<file path="src/rtl/rr_arbiter_encoder_if.sv">
`default_nettype none
// ---------------------------------------------------------------------------
// Module      : rr_arbiter_encoder_if
// Description : Request/grant bundle between N requesters and the
//               rr_arbiter_encoder. The master side drives the requests,
//               mode select and acknowledge. The slave side (the arbiter)
//               returns the registered grant.
// Revision    : 1.0 - initial release
// ---------------------------------------------------------------------------
interface rr_arbiter_encoder_if #(
  parameter int N = 4,
  parameter int W = $clog2(N)
);
  logic [N-1:0] req;
  logic         fixed;
  logic         ack;
  logic [N-1:0] gnt;
  logic [W-1:0] gnt_idx;
  logic         gnt_valid;

  modport master (
    output req, fixed, ack,
    input  gnt, gnt_idx, gnt_valid
  );

  modport slave (
    input  req, fixed, ack,
    output gnt, gnt_idx, gnt_valid
  );
endinterface
`default_nettype wire

</file>
<file path="src/rtl/rr_arbiter_encoder.sv">
`default_nettype none
// ---------------------------------------------------------------------------
// Module      : rr_arbiter_encoder
// Description : N-way arbiter with a registered one-hot grant, a binary grant
//               index and grant locking until acknowledge. The arbiter runs
//               either round-robin or fixed priority, with the lowest index
//               winning in fixed-priority mode.
// Revision    : 1.0 - initial release
// ---------------------------------------------------------------------------
module rr_arbiter_encoder #(
  parameter int N = 4,
  parameter int W = $clog2(N)
) (
  input  logic                 clk,
  input  logic                 resetn,
  rr_arbiter_encoder_if.slave  bus
);

  localparam logic [0:0]   ST_IDLE  = 1'b0;
  localparam logic [0:0]   ST_BUSY  = 1'b1;
  localparam logic [W-1:0] LAST_IDX = W'(N - 1);

  logic [0:0]   r_state;
  logic [N-1:0] r_gnt;
  logic [W-1:0] r_gnt_idx;
  logic [W-1:0] r_ptr;

  logic         w_release;
  logic         w_arb_en;
  logic         w_any_req;
  logic [W-1:0] w_ptr_next;
  logic [W-1:0] w_ptr_eff;
  logic [W-1:0] w_fx_idx;
  logic [W-1:0] w_rr_idx;
  logic         w_rr_found;
  logic [W:0]   w_cand;
  logic [W-1:0] w_win_idx;
  logic [N-1:0] w_win_onehot;

  // A held grant is only released by ack. The holder's successor becomes the
  // round-robin start point in that same cycle, so the releaser drops to the
  // lowest priority at once.
  assign w_release  = (r_state == ST_BUSY) && bus.ack;
  assign w_arb_en   = (r_state == ST_IDLE) || w_release;
  assign w_any_req  = |bus.req;
  assign w_ptr_next = (r_gnt_idx == LAST_IDX) ? '0 : r_gnt_idx + W'(1);
  assign w_ptr_eff  = w_release ? w_ptr_next : r_ptr;

  // Fixed priority: scan downward so the lowest set index is the last one assigned.
  always_comb begin
    w_fx_idx = '0;
    for (int i = N - 1; i >= 0; i--) begin
      if (bus.req[i]) w_fx_idx = W'(i);
    end
  end

  // Round-robin: find the first request at or above the pointer, wrapping modulo N.
  // The modulo is done explicitly so non-power-of-two N wraps correctly.
  always_comb begin
    w_rr_idx   = w_ptr_eff;
    w_rr_found = 1'b0;
    w_cand     = '0;
    for (int k = 0; k < N; k++) begin
      w_cand = {1'b0, w_ptr_eff} + (W+1)'(k);
      if (w_cand >= (W+1)'(N)) w_cand = w_cand - (W+1)'(N);
      if (!w_rr_found && bus.req[w_cand[W-1:0]]) begin
        w_rr_found = 1'b1;
        w_rr_idx   = w_cand[W-1:0];
      end
    end
  end

  assign w_win_idx = bus.fixed ? w_fx_idx : w_rr_idx;

  generate
    for (genvar i = 0; i < N; i++) begin : g_onehot
      assign w_win_onehot[i] = (w_win_idx == W'(i));
    end
  endgenerate

  // Grant register and priority pointer. While busy without ack, everything
  // holds regardless of the request or mode inputs.
  always_ff @(posedge clk or negedge resetn) begin
    if (!resetn) begin
      r_state   <= ST_IDLE;
      r_gnt     <= '0;
      r_gnt_idx <= '0;
      r_ptr     <= '0;
    end else begin
      if (w_release) r_ptr <= w_ptr_next;
      if (w_arb_en) begin
        if (w_any_req) begin
          r_state   <= ST_BUSY;
          r_gnt     <= w_win_onehot;
          r_gnt_idx <= w_win_idx;
        end else begin
          r_state   <= ST_IDLE;
          r_gnt     <= '0;
          r_gnt_idx <= '0;
        end
      end
    end
  end

  assign bus.gnt       = r_gnt;
  assign bus.gnt_idx   = r_gnt_idx;
  assign bus.gnt_valid = (r_state == ST_BUSY);

endmodule
`default_nettype wire

</file>
<file path="src/flat_wrapper.sv">
// flat-port wrapper written by rule: the top's interface ports become plain ports
module rr_arbiter_encoder_flat 
#(
  parameter int N = 4,
  parameter int W = $clog2(N)
)
  (clk, resetn, bus_req, bus_fixed, bus_ack, bus_gnt, bus_gnt_idx, bus_gnt_valid);
  rr_arbiter_encoder_if #(.N(N), .W(W)) bus_i ();
  input  logic clk;
  input  logic resetn;
  input wire logic [$bits(bus_i.req)-1:0] bus_req;
  input wire logic [$bits(bus_i.fixed)-1:0] bus_fixed;
  input wire logic [$bits(bus_i.ack)-1:0] bus_ack;
  output wire logic [$bits(bus_i.gnt)-1:0] bus_gnt;
  output wire logic [$bits(bus_i.gnt_idx)-1:0] bus_gnt_idx;
  output wire logic [$bits(bus_i.gnt_valid)-1:0] bus_gnt_valid;
  assign bus_i.req = bus_req;
  assign bus_i.fixed = bus_fixed;
  assign bus_i.ack = bus_ack;
  assign bus_gnt = bus_i.gnt;
  assign bus_gnt_idx = bus_i.gnt_idx;
  assign bus_gnt_valid = bus_i.gnt_valid;
  rr_arbiter_encoder #(.N(N), .W(W)) u_core (.clk(clk), .resetn(resetn), .bus(bus_i));
endmodule
</file>
<file path="config.mk">
export PLATFORM = asap7
export DESIGN_NAME = rr_arbiter_encoder_flat
export DESIGN_NICKNAME = d
export VERILOG_FILES = /design/src/rtl/rr_arbiter_encoder_if.sv /design/src/rtl/rr_arbiter_encoder.sv /design/src/flat_wrapper.sv
export SDC_FILE = /design/constraint.sdc
export NUM_CORES = 1
export LEC_CHECK = 0
export BUFFER_PORTS_ARGS = -buffer_cell BUFx2_ASAP7_75t_R
export CORE_MARGIN = 1
export CORE_UTILIZATION = 49
export CORNER = TC
export DETAILED_ROUTE_END_ITERATION = 8
export PLACE_DENSITY = 0.76
export SETUP_SLACK_MARGIN = 30.0
export SYNTH_ARGS = -nofsm -noshare
export SYNTH_HDL_FRONTEND = slang
export SYNTH_SLANG_ARGS = --single-unit
</file>
<file path="constraint.sdc">
# times in ps, capacitances in fF
create_clock -name clk -period 250 [get_ports clk]
set_input_delay 12.5 -clock clk [delete_from_list [all_inputs] [get_ports clk]]
set_output_delay 12.5 -clock clk [all_outputs]
set_load 3 [all_outputs]
</file>
# --- Yosys cells after proc, flatten, opt, wreduce, memory -nomap -nowiden ---
# Cells that the tools add are included.
word_totals:
  ff_bits: 9
  inputBits: 8
  out_inout_bits: 7
classes:
  addsub: 8
  magnitude_cmp: 8
  n_eq_ne: 4
  muxes: 29
  n_bitwise: 1
  reduce_logical: 10
op_table:
  columns: ["cell", "count"]
  rows:
  - ["$mux W2", 16]
  - ["$lt A2 B3 Y1 const B", 4]
  - ["$ge A3 B3 Y1 const B", 3]
  - ["$bmux W1 S2", 4]
  - ["$mux W1", 8]
  - ["$sub A2 B1 Y2 const B", 4]
  - ["$add A2 B2 Y3 const B", 2]
  - ["$eq A2 B2 Y1 const B", 3]
  - ["$logic_and A1 B1 Y1", 4]
  - ["$mux W4", 1]
  - ["$reduce_or A4 Y1", 1]
  - ["$add A2 B1 Y3 const B", 1]
  - ["$ge A2 B3 Y1 const B", 1]
  - ["$logic_not A1 Y1", 3]
  - ["$add A2 B1 Y2 const B", 1]
  - ["$eq A2 B1 Y1 const B", 1]
  - ["$logic_not A2 Y1", 1]
  - ["$logic_or A1 B1 Y1", 1]
  - ["$not A1 Y1", 1]

# --- Logic depth before layout (Yosys ltp) ---
# Gate-level depths: netlist of the first run.
depth:
  ltp_word: 20
  ltp_mapped: 6
  depth_no_buf: 6

# --- Worst setup path before layout of the first run ---
# OpenSTA, ideal clock, no wires.
synth_timing:
  path_kind: "register to register"
  from: "reg u_core.r_gnt_idx[0], in the netlist u_core.bus.gnt_idx[0]"
  to: "reg u_core.r_gnt[0], in the netlist u_core.bus.gnt[0]"
  arrival_ps: 257.5
  required_time_ps: 229.0
  slack_ps: -28.5
  stages_incl_launch_ff: 7
  path_buffers: 0
  cell_sequence: "DFFASRHQNx1 -> XNOR2x1 -> NAND3x1 -> AND3x1 -> AO221x1 -> AND4x1 -> AO32x2"
synth_via:
  elab_chain_len: 20
  word_cells_on_any_way: 43
  cone_classes: "add/sub: 8; order compare: 4; eq/ne: 1; mux: 23; reduce/logical: 7"
synth_lines:
  columns: ["element", "line_no", "rtl"]
  rows:
  - ["start: declaration", "rr_arbiter_encoder.sv:25", "logic [W-1:0] r_gnt_idx;"]
  - ["start signal: assignment", "rr_arbiter_encoder.sv:95", "r_gnt_idx <= w_win_idx;"]
  - ["$add A2 B1 Y2 / $eq A2 B2 Y1 (equally long branches)", "rr_arbiter_encoder.sv:46", "assign w_ptr_next = (r_gnt_idx == LAST_IDX) ? '0 : r_gnt_idx + W'(1);"]
  - ["$mux W2 (*)", "rr_arbiter_encoder.sv:46", null]
  - ["$mux W2 (*)", "rr_arbiter_encoder.sv:47", "assign w_ptr_eff = w_release ? w_ptr_next : r_ptr;"]
  - ["branches (longest 13 deep; another with $add A2 B1 Y3)", null, null]
  - ["$mux W2 (*)", "rr_arbiter_encoder.sv:66", "if (!w_rr_found && bus.req[w_cand[W-1:0]]) begin"]
  - ["$mux W2 (*)", "rr_arbiter_encoder.sv:73", "assign w_win_idx = bus.fixed ? w_fx_idx : w_rr_idx;"]
  - ["$logic_not A2 Y1 (*)", "rr_arbiter_encoder.sv:77", "assign w_win_onehot[i] = (w_win_idx == W'(i));"]
  - ["$mux W4 (*)", "rr_arbiter_encoder.sv:92", "if (w_any_req) begin"]
  - ["end signal: assignment", "rr_arbiter_encoder.sv:94", "r_gnt <= w_win_onehot;"]
  - ["end: declaration", "rr_arbiter_encoder.sv:24", "logic [N-1:0] r_gnt;"]
# Mark *: on every way between the ends. The select of a mux whose other input is x is not followed.
# A chain may end at the register's enable or synchronous reset.

# --- Final worst setup path of the first run ---
# Ends and elaborated chain as after synthesis.

==> results of run 1 <==
[sequential cells by signal, summed over array words and instances (netlist names)]
signal	flops
u_core.bus.gnt	4
u_core.bus.gnt_idx	2
u_core.r_ptr	2
u_core.bus.gnt_valid	1
[layer usage]
layer / up-vias / global-route usage
M7: - / 0
M6: 0 / 0
M5: 0 / 0.0225
M4: 13 / 0.0280
M3: 59 / 0.131
M2: 451 / 0.135
M1: 318 / -
[repair_timing]
| action | CTS | global route |
|---|---|---|
| endpoints found under the hold margin | 9 | 0 |
| hold buffers | 2 | 0 |
| gates resized for setup | 0 | 0 |
| pin swaps | 4 | 1 |
| setup endpoints to repair | 6 | 6 |
| setup buffers | 0 | 1 |
[where the power goes]
group          switching [mW]  total [mW]  internal [mW]  leakage (nW)
Sequential            0.00577      0.0515         0.0457          1.55
Clock                  0.0141      0.0303         0.0161         0.273
Combinational          0.0380      0.0747         0.0367          7.72
[area by class of cell]
class / instances / area, µm²
clock buffers: 4 / 0.292
fillers: 105 / 5.86
inverters: 13 / 0.656
multi-input cells: 47 / 5.69
flip-flops and latches: 9 / 3.41
well taps: 32 / 0.933
tie cells: 9 / 0.394
repair buffers: 23 / 1.90
[final timing paths]
check	startpoint	endpoint	slack [ps]
max in group asynchronous	resetn	u_core.bus.gnt[3]	234
min reg2reg	u_core.bus.gnt[1]	u_core.bus.gnt[1]	58
max	u_core.bus.gnt_idx[0]	u_core.bus.gnt[0]	-24
max reg2reg	u_core.bus.gnt_idx[0]	u_core.bus.gnt[0]	-24
min in group clk	bus_fixed	u_core.bus.gnt[1]	13
min	resetn	u_core.bus.gnt_valid	0.8
[layout by cell type (no fill, tap or decap), types with 3 or more instances in the layout]
| cell | n |
|---|---|
| BUFx2 | 20 |
| INVx1 | 10 |
| DFFASRHQNx1 | 9 |
| TIEHIx1 | 9 |
| BUFx3 | 5 |
| AND3x1 | 4 |
| OA21x2 | 3 |
| OAI21x1 | 3 |
| OR2x2 | 3 |
| OAI22x1 | 3 |
| OR3x1 | 3 |
[per-stage QoR]
step	cell area, µm²	power (mW)
final	13.3	0.156
after global routing	13.3	0.162
after CTS	13.2	0.156
after detailed placement	12.7	0.125
after global placement	12.7	0.124
after floorplan	10.3	0.105
[worst reg2reg max path: cells and delay by family (launching register included)]
kind | cells | stage delay (ps)
and+or+nand+nor | 3 | 91
DFF | 1 | 69
AOI/OAI and AO/OA | 2 | 62
xor gates and xnor gates | 1 | 36
[cells by family (layout without fill, tap and decap cells)]
group	after synthesis	in the layout	synth area share
xor+xnor	1	1	0.0176
simple gates	22	22	0.233
flops	9	9	0.343
other cells	1	9	0.00440
compound gates	24	24	0.321
buf+inv	14	40	0.0806
==> flow_summary_export.csv, run 1 <==
group,metric,value,unit
timing,drv_slew,0,
route,routed_wl,195,µm
final_layout,diodes,0,
timing,fmax,3650,MHz
placement,portBuffers,14,
global_routing,gr-usage-all-layers,0.0648,
floorplan,io_pins,15,
synthesis,yosysWarnings,1,
final_layout,final_layout_size_suffix_gt1_frac,0.486,
placement,hpwl,160,µm
setup_path,crit_path_start_kind,"flop",
clocking,cts-htree-levels,1,
global_routing,grt_pass1_vias,828,
route,via_per_inst,6.14,
final_layout,final_core_util,0.694,
synthesis,async_reset_ff_frac,1.00,
setup_path,crit_required,272,ps
setup_path,ff2ff_path_depth,6,
clocking,clkSinkCount,9,
global_routing,grt_pass1_wl,352,µm
route,wl_per_cell,1.42,µm
global_routing,grt_max_degree,11,
synthesis,ys_types,33,
placement,gp_congestion,0.482,
timing,slew_headroom,0.863,
synthesis,netlist_top_cells_count,"10 x INVx1, 9 x DFFASRHQNx1, 4 x AND3x1",
timing,setup_violations,6,
placement,place_ws,-25.0,ps
route,num_vias,841,
setup_path,critPathArrivalTime,296,ps
setup_path,path_max_fanout,5,
floorplan,rows,16,
timing,finalClockSkew,2.46,ps
synthesis,ys.flop_type,"DFFASRHQNx1",
route,wl_m2,64,µm
route,wl_m3,99,µm
timing,layout_min_cycle_time,274,ps
final_layout,syn_to_final_growth,33.4,%
timing,max_slew.worst_pin.slew,43.7,ps
route,drt-initial-drc-count,20,
clocking,root_buffer,"BUFx2",
timing,tns,-93.4,ps
clocking,cts_tree,"done",
synthesis,avgSynthCellArea,0.140,µm²
synthesis,synth_area_leader_cell,"DFFASRHQNx1",
global_routing,grt_overflow,0,
synthesis,yosysTopAreaCellShare,0.343,
setup_path,path_delay_family,"simple AND/OR/NAND/NOR gates",
timing,hold_violations,0,
synthesis,syn_area,9.94,µm²
clocking,cts_inserted_buffers,3,
clocking,clk_pin_slew,18,ps
timing,whs,0.800,ps
route,dr_wl_m4,23,µm
min_path,hp-class,"in2async",
setup_path,crit_buf_inv,0,
setup_path,crit_chain,"XNOR2x1 > NAND3x1 > AND3x1 > AO221x1 > AND4x1 > AO32x2",
route,dr.pass1.iters,4,
clocking,clock_latency,38,ps
setup_path,path_class,"reg2reg",
synthesis,synth_seq_area_share,0.343,
synthesis,synthCells,71,
timing,period_share,1.10,
synthesis,synth.ff_latch_count,9,
job,drv_cap,0,
setup_path,critPathCaptureType,"flop",
route,ant_nets,0,
floorplan,dieHeight,6.50,µm
floorplan,core,19.1,µm²
synthesis,synth_area_leaders,"DFFASRHQNx1 34%, INVx1 4.4%, OAI22x1 4.4%, AND3x1 3.5%, OAI21x1 3.5%",
placement,dp.cells,130,
clocking,clockBufferDepth,2,
route,highest-signal-layer,"M5",
setup_path,slowest_delay,69,ps
floorplan,die_area,42.3,µm²
setup_path,crit_cells,6,
pwr,vdd_ir_drop_max,3.98,mV
floorplan,die_w,6.50,µm
final_layout,fin_nets,114,
timing,rsz0062_at_grt,"yes",
status,outcome,"finished with violations",
route,route.detailed.drc,0,
timing,setup_ws,-24.1,ps
synthesis,yosysMostFrequentCell,"INVx1",
final_layout,instances_no_fill,137,
pwr,leakage,9.55,nW
pwr,power_density,11800,nW/µm²
floorplan,initial_core_util,0.520,
setup_path,slowest_stage,"DFFASRHQNx1",
status,violations,"setup timing",
(Power assumes the default switching activity.)
==> run 2, diff against run 1 <==
--- a/config.mk
+++ b/config.mk
@@ -10,6 +10,7 @@
 export CORE_UTILIZATION = 49
 export CORNER = TC
 export DETAILED_ROUTE_END_ITERATION = 8
+export GPL_TIMING_DRIVEN = 0
 export PLACE_DENSITY = 0.76
 export SETUP_SLACK_MARGIN = 30.0
 export SYNTH_ARGS = -nofsm -noshare
==> constraint.sdc (replaced) <==
# times in ps, capacitances in fF
create_clock -name clk -period 250 [get_ports clk]
set_input_delay 25 -clock clk [delete_from_list [all_inputs] [get_ports clk]]
set_output_delay 25 -clock clk [all_outputs]
set_load 3 [all_outputs]
==> run 2 against run 1 <==
Net effect:
- the run still ends with setup timing unresolved
- via count fell by 4.2%
- cell count fell by 1.5%
- global-route usage fell by 0.44 points
- cell area rose by 0.66%
- worst setup slack got worse by 0.23 ps
- sequential power fell by 1%
- maximum frequency barely moved
- power rose by 9.1%
==> flow_summary_export.csv, run 2 (same netlist as run 1, synthesis figures left out) <==
group,metric,value,unit
status,outcome,"finished with violations",
status,violations,"setup timing",
setup_path,crit_path_start_kind,"flop",
route,highest-signal-layer,"M5",
global_routing,grt_pass1_vias,780,
timing,max_slew.worst_pin.slew,41.6,ps
clocking,clockBufferDepth,2,
floorplan,die_w,6.50,µm
timing,slew_headroom,0.870,
min_path,hp-class,"in2async",
timing,setup_violations,6,
setup_path,crit_chain,"XNOR2x1 > NAND3x1 > AND3x1 > AO221x1 > AND4x1 > AO32x2",
setup_path,critPathArrivalTime,296,ps
timing,hold_violations,0,
placement,portBuffers,13,
setup_path,slowest_stage,"DFFASRHQNx1",
route,ant_nets,0,
setup_path,critPathCaptureType,"flop",
timing,period_share,1.10,
placement,hpwl,144,µm
final_layout,final_common_cell,"BUFx2",
clocking,clkSinkCount,9,
global_routing,grt_pass1_wl,327,µm
floorplan,rows,16,
floorplan,die_area,42.3,µm²
route,via_per_inst,5.97,
pwr,leakage,9.54,nW
route,dr.pass1.iters,2,
setup_path,path_max_fanout,4,
final_layout,diodes,0,
timing,rsz0062_at_grt,"yes",
placement,post_dp_cell_area,12.2,µm²
floorplan,io_pins,15,
route,drt-initial-drc-count,21,
route,dr_wl_m4,19,µm
setup_path,ff2ff_path_depth,6,
route,route.detailed.drc,0,
floorplan,initial_core_util,0.520,
final_layout,final_core_util,0.698,
timing,setup_ws,-24.4,ps
final_layout,final_cell_mix,"18 x BUFx2, 10 x INVx1, 9 x DFFASRHQNx1, 9 x TIEHIx1, 4 x BUFx3",
clocking,clk_pin_slew,19,ps
route,wl_m3,89,µm
global_routing,grt_max_degree,11,
timing,finalClockSkew,2.63,ps
final_layout,syn_to_final_growth,34.3,%
floorplan,dieHeight,6.50,µm
global_routing,grt_overflow,0,
setup_path,path_class,"reg2reg",
job,drv_cap,0,
final_layout,fill_cells,100,
route,num_vias,806,
route,routed_wl,191,µm
setup_path,slowest_delay,68,ps
floorplan,core,19.1,µm²
final_layout,fin_nets,112,
timing,tns,-91.2,ps
setup_path,crit_required,272,ps
pwr,vdd_ir_drop_max,6.73,mV
clocking,clock_latency,39,ps
clocking,cts_tree,"done",
pwr,power.total,0.171,mW
timing,fmax,3640,MHz
clocking,root_buffer,"BUFx2",
route,wl_per_cell,1.41,µm
clocking,cts_inserted_buffers,3,
final_layout,largest_reg_flops,4,
final_layout,final_layout_size_suffix_gt1_frac,0.485,
timing,drv_slew,0,
timing,layout_min_cycle_time,274,ps
placement,gp_congestion,0.479,
route,wl_m2,74,µm
global_routing,gr-usage-all-layers,0.0604,
final_layout,fin_area,13.4,µm²
pwr,power_density,12800,nW/µm²
clocking,cts-htree-levels,1,
run 2: critical path, delay by kind of cell (launching register included):
kind | cells | cell delay [ps]
DFF | 1 | 68
AOI/OAI and AO/OA | 2 | 63
xor gates and xnor gates | 1 | 35
and+or+nand+nor | 3 | 91
run 2: metrics by stage:
stage	worst slack, ps	hold WS (ps)	instances
2_1_floorplan	-23.8	3.84	79
3_3_place_gp	-40.4	26.1	124
3_5_place_dp	-40.2	26.5	124
4_1_cts	-23.2	10.6	134
5_1_grt	-32.1	10.5	135
6_report	-24.4	11.9	135
run 2: worst paths after layout:
kind                       slack (ps)             startpoint                    end
setup / recovery                  -24  u_core.bus.gnt_idx[0]      u_core.bus.gnt[2]
hold / removal                     12                 resetn        u_core.r_ptr[1]
setup reg to reg                  -24  u_core.bus.gnt_idx[0]      u_core.bus.gnt[2]
hold reg to reg                    57      u_core.bus.gnt[1]      u_core.bus.gnt[1]
max in group asynchronous         222                 resetn  u_core.bus.gnt_idx[0]
min in group clk                   20              bus_fixed      u_core.bus.gnt[3]
run 2: layout make-up:
class                      instances  area, µm²  share of cell area
multi-input combinational         47       5.80               0.434
sequential                         9       3.41               0.255
timing repair buffer              20       1.59               0.119
tap                               32      0.933              0.0699
inverter                          13      0.656              0.0491
clock buffer                       4      0.423              0.0317
tie                                9      0.394              0.0295
buffer                             1      0.146              0.0109
run 2: timing repair:
| action | in CTS | in global routing |
|---|---|---|
| pin swaps | 5 | 4 |
| hold buffers | 2 | 0 |
| setup buffers | 4 | 1 |
| endpoints found under the setup margin | 6 | 6 |
| hold endpoints to repair | 9 | 0 |
| gates resized for setup | 1 | 0 |
run 2: power by group:
part | switching, mW | total (mW) | internal [mW]
logic | 0.0382 | 0.0753 | 0.0370
registers | 0.00532 | 0.0509 | 0.0456
clock network | 0.0156 | 0.0445 | 0.0289
run 2: per-layer routing:
metal	track usage	vias to the layer above
M7	0	-
M6	0	0
M5	0.0143	0
M4	0.0300	13
M3	0.119	43
M2	0.132	435
M1	-	315
==> run 3, diff against run 2 <==
--- a/config.mk
+++ b/config.mk
@@ -5,13 +5,14 @@
 export SDC_FILE = /design/constraint.sdc
 export NUM_CORES = 1
 export LEC_CHECK = 0
+export ABC_AREA = 1
 export BUFFER_PORTS_ARGS = -buffer_cell BUFx2_ASAP7_75t_R
 export CORE_MARGIN = 1
-export CORE_UTILIZATION = 49
+export CORE_UTILIZATION = 53
 export CORNER = TC
 export DETAILED_ROUTE_END_ITERATION = 8
 export GPL_TIMING_DRIVEN = 0
-export PLACE_DENSITY = 0.76
+export PLACE_DENSITY = 0.78
 export SETUP_SLACK_MARGIN = 30.0
 export SYNTH_ARGS = -nofsm -noshare
 export SYNTH_HDL_FRONTEND = slang
==> run 3 against run 2 <==
Net effect:
- the flow still finishes with violations (setup timing)
- global-route usage up 1.5 points
- synthesized cell count rose by 100%
- wire length grew 77%
- critical path depth up 8
- cell area rose by 68%
- critical endpoint unchanged
==> flow_summary_export.csv, run 3 <==
group,metric,value,unit
final_layout,final_layout_size_suffix_gt1_frac,0.333,
clocking,clkSinkCount,9,
floorplan,dieHeight,7.62,µm
timing,rsz0062_at_grt,"yes",
global_routing,grt_overflow,0,
clocking,clk_pin_slew,18,ps
route,dr_wl_m4,25,µm
final_layout,largest_reg_flops,4,
synthesis,yosysTopAreaCellShare,0.203,
synthesis,synth_area_leader_cell,"DFFASRHQNx1",
status,outcome,"finished with violations",
setup_path,critPathArrivalTime,405,ps
setup_path,startpoint,"u_core.bus.gnt_valid",
floorplan,core,30.0,µm²
setup_path,critPathCaptureType,"flop",
synthesis,avgSynthCellArea,0.117,µm²
synthesis,yosysWarnings,1,
timing,tns,-778,ps
timing,layout_min_cycle_time,385,ps
timing,finalClockSkew,2.08,ps
global_routing,grt_pass1_vias,1358,
setup_path,path_max_fanout,6,
pwr,leakage,16.3,nW
synthesis,syn_area,16.8,µm²
setup_path,r2r_start,"u_core.bus.gnt_valid",
synthesis,async_reset_ff_frac,1.00,
timing,setup_ws,-135,ps
synthesis,ys.flop_type,"DFFASRHQNx1",
placement,gp_congestion,0.484,
timing,hold_violations,0,
synthesis,synth_seq_area_share,0.203,
route,via_per_inst,5.99,
synthesis,ys_types,23,
route,routed_wl,339,µm
setup_path,crit_path_start_kind,"flop",
synthesis,yosysMostFrequentCell,"AOI21x1",
setup_path,crit_chain,"INVx4 > NAND2x2 > INVx2 > AOI21x1 > BUFx6f > XOR2x2 > NAND2x2 > AOI21x1 > AOI21x1 > NOR2x1 > INVx1 > AND2x2 > OAI21x1 > OAI21x1",
clocking,cts-htree-levels,1,
global_routing,gr-usage-all-layers,0.0756,
clocking,clockBufferDepth,2,
clocking,cts_inserted_buffers,3,
global_routing,grt_max_degree,10,
setup_path,crit_top_cell,"AOI21x1",
synthesis,synthCells,143,
floorplan,initial_core_util,0.558,
route,wl_per_cell,1.44,µm
final_layout,diodes,0,
synthesis,netlist_top_cells_count,"26 x AOI21x1, 22 x NAND2x1, 22 x OAI21x1",
global_routing,grt_pass1_wl,579,µm
final_layout,syn_to_final_growth,34.1,%
job,drv_cap,0,
pwr,power_density,25500,nW/µm²
route,dr.pass1.iters,2,
timing,max_slew.worst_pin.slew,65.6,ps
route,num_vias,1408,
clocking,clock_latency,38,ps
setup_path,slowest_stage,"DFFASRHQNx1",
floorplan,die_area,58.1,µm²
floorplan,io_pins,15,
min_path,min-delay-start,"bus_ack",
min_path,hp-class,"in2reg",
route,drt-initial-drc-count,6,
timing,period_share,1.54,
final_layout,fin_nets,204,
setup_path,slowest_delay,80,ps
pwr,p_int,0.270,mW
pwr,seqPwrFrac,0.128,
route,wl_m3,186,µm
placement,post_dp_cell_area,19.4,µm²
pwr,vdd_ir_drop_max,15.3,mV
timing,setup_violations,6,
pwr,power.total,0.574,mW
timing,whs,13.4,ps
final_layout,fin_area,22.5,µm²
pwr,swShare,0.529,
placement,place_ws,-172,ps
placement,portBuffers,13,
route,route.detailed.drc,0,
pwr,power_frac_clock,0.053,
synthesis,synth.ff_latch_count,9,
route,wl_m2,115,µm
setup_path,crit_required,270,ps
clocking,root_buffer,"BUFx2",
timing,drv_slew,0,
pwr,power.switching,0.304,mW
setup_path,path_class,"reg2reg",
final_layout,fill_cells,168,
placement,hpwl,248,µm
floorplan,rows,20,
timing,slew_headroom,0.795,
status,violations,"setup timing",
floorplan,die_w,7.62,µm
final_layout,final_cell_mix,"26 x AOI21x1, 22 x OAI21x1, 22 x NAND2x1",
pwr,pwr-share-comb,0.818,
route,ant_nets,0,
final_layout,final_common_cell,"AOI21x1",
clocking,cts_tree,"done",
timing,fmax,2600,MHz
synthesis,synth_area_leaders,"DFFASRHQNx1 20%, AOI21x1 18%, OAI21x1 15%, NAND2x1 11%, NOR2x1 9.4%",
[run 3: power groups by stage]
stage | Combinational (mW) | Clock, mW | Sequential (mW)
after floorplan | 0.337 | 0 | 0.0771
after global placement | 0.379 | 0 | 0.0779
after detailed placement | 0.385 | 0 | 0.0780
after CTS | 0.451 | 0.0310 | 0.0744
after global routing | 0.491 | 0.0327 | 0.0747
final | 0.470 | 0.0306 | 0.0737
[run 3: metal layers]
layer	global-route usage	share of wire
M7	0	0
M6	0	0
M5	0.0159	0.032
M4	0.0184	0.074
M3	0.173	0.55
M2	0.156	0.34
[run 3: kinds of logic (layout without fill, tap and decap cells)]
logic type,after synthesis,after routing,synth area share
AO/OA/AOI/OAI,52,52,0.357
XOR/XNOR,4,4,0.0383
buffers and inverters,25,69,0.0870
flip-flops,9,9,0.203
other,1,9,0.00261
AND/OR/NAND/NOR,52,52,0.311
[run 3: worst max-delay path: cells and delay by family, from the launching register on]
family          cells  cell delay [ps]
flops               1               80
simple gates        4               72
compound gates      5               98
buf+inv             4               73
xor+xnor            1               38
[run 3: area by class of cell]
class | instances | area [µm²] | area share
tap | 40 | 1.17 | 0.0519
clock buffer | 4 | 0.292 | 0.0130
buffer | 2 | 0.335 | 0.0149
inverter | 23 | 1.15 | 0.0512
timing repair buffer | 40 | 3.63 | 0.161
sequential | 9 | 3.41 | 0.152
tie | 9 | 0.394 | 0.0175
multi-input combinational | 108 | 12.1 | 0.538
[run 3: per-stage QoR]
| stage | std cells | utilization |
|---|---|---|
| 2_1_floorplan | 151 | - |
| 3_3_place_gp | 204 | 0.645 |
| 3_5_place_dp | 204 | 0.645 |
| 4_1_cts | 232 | 0.732 |
| 6_report | 235 | 0.749 |
| 5_1_grt | 235 | 0.749 |
[run 3: path summary, 6_finish.rpt]
path,end,slack (ps),cells past startpoint
min in group asynchronous,u_core.bus.gnt_valid,14,3
setup reg to reg,u_core.bus.gnt[2],-135,14
max in group asynchronous,u_core.bus.gnt[0],222,3
setup / recovery,u_core.bus.gnt[2],-135,14
hold / removal,u_core.bus.gnt_valid,13,3
hold reg to reg,u_core.bus.gnt[3],72,3
[run 3: timing repair]
action,4_1_cts,5_1_grt
hold buffers,2,0
endpoints found under the setup margin,6,6
pin swaps,12,5
gates resized for setup,1,5
setup buffers,22,3
endpoints found under the hold margin,9,0
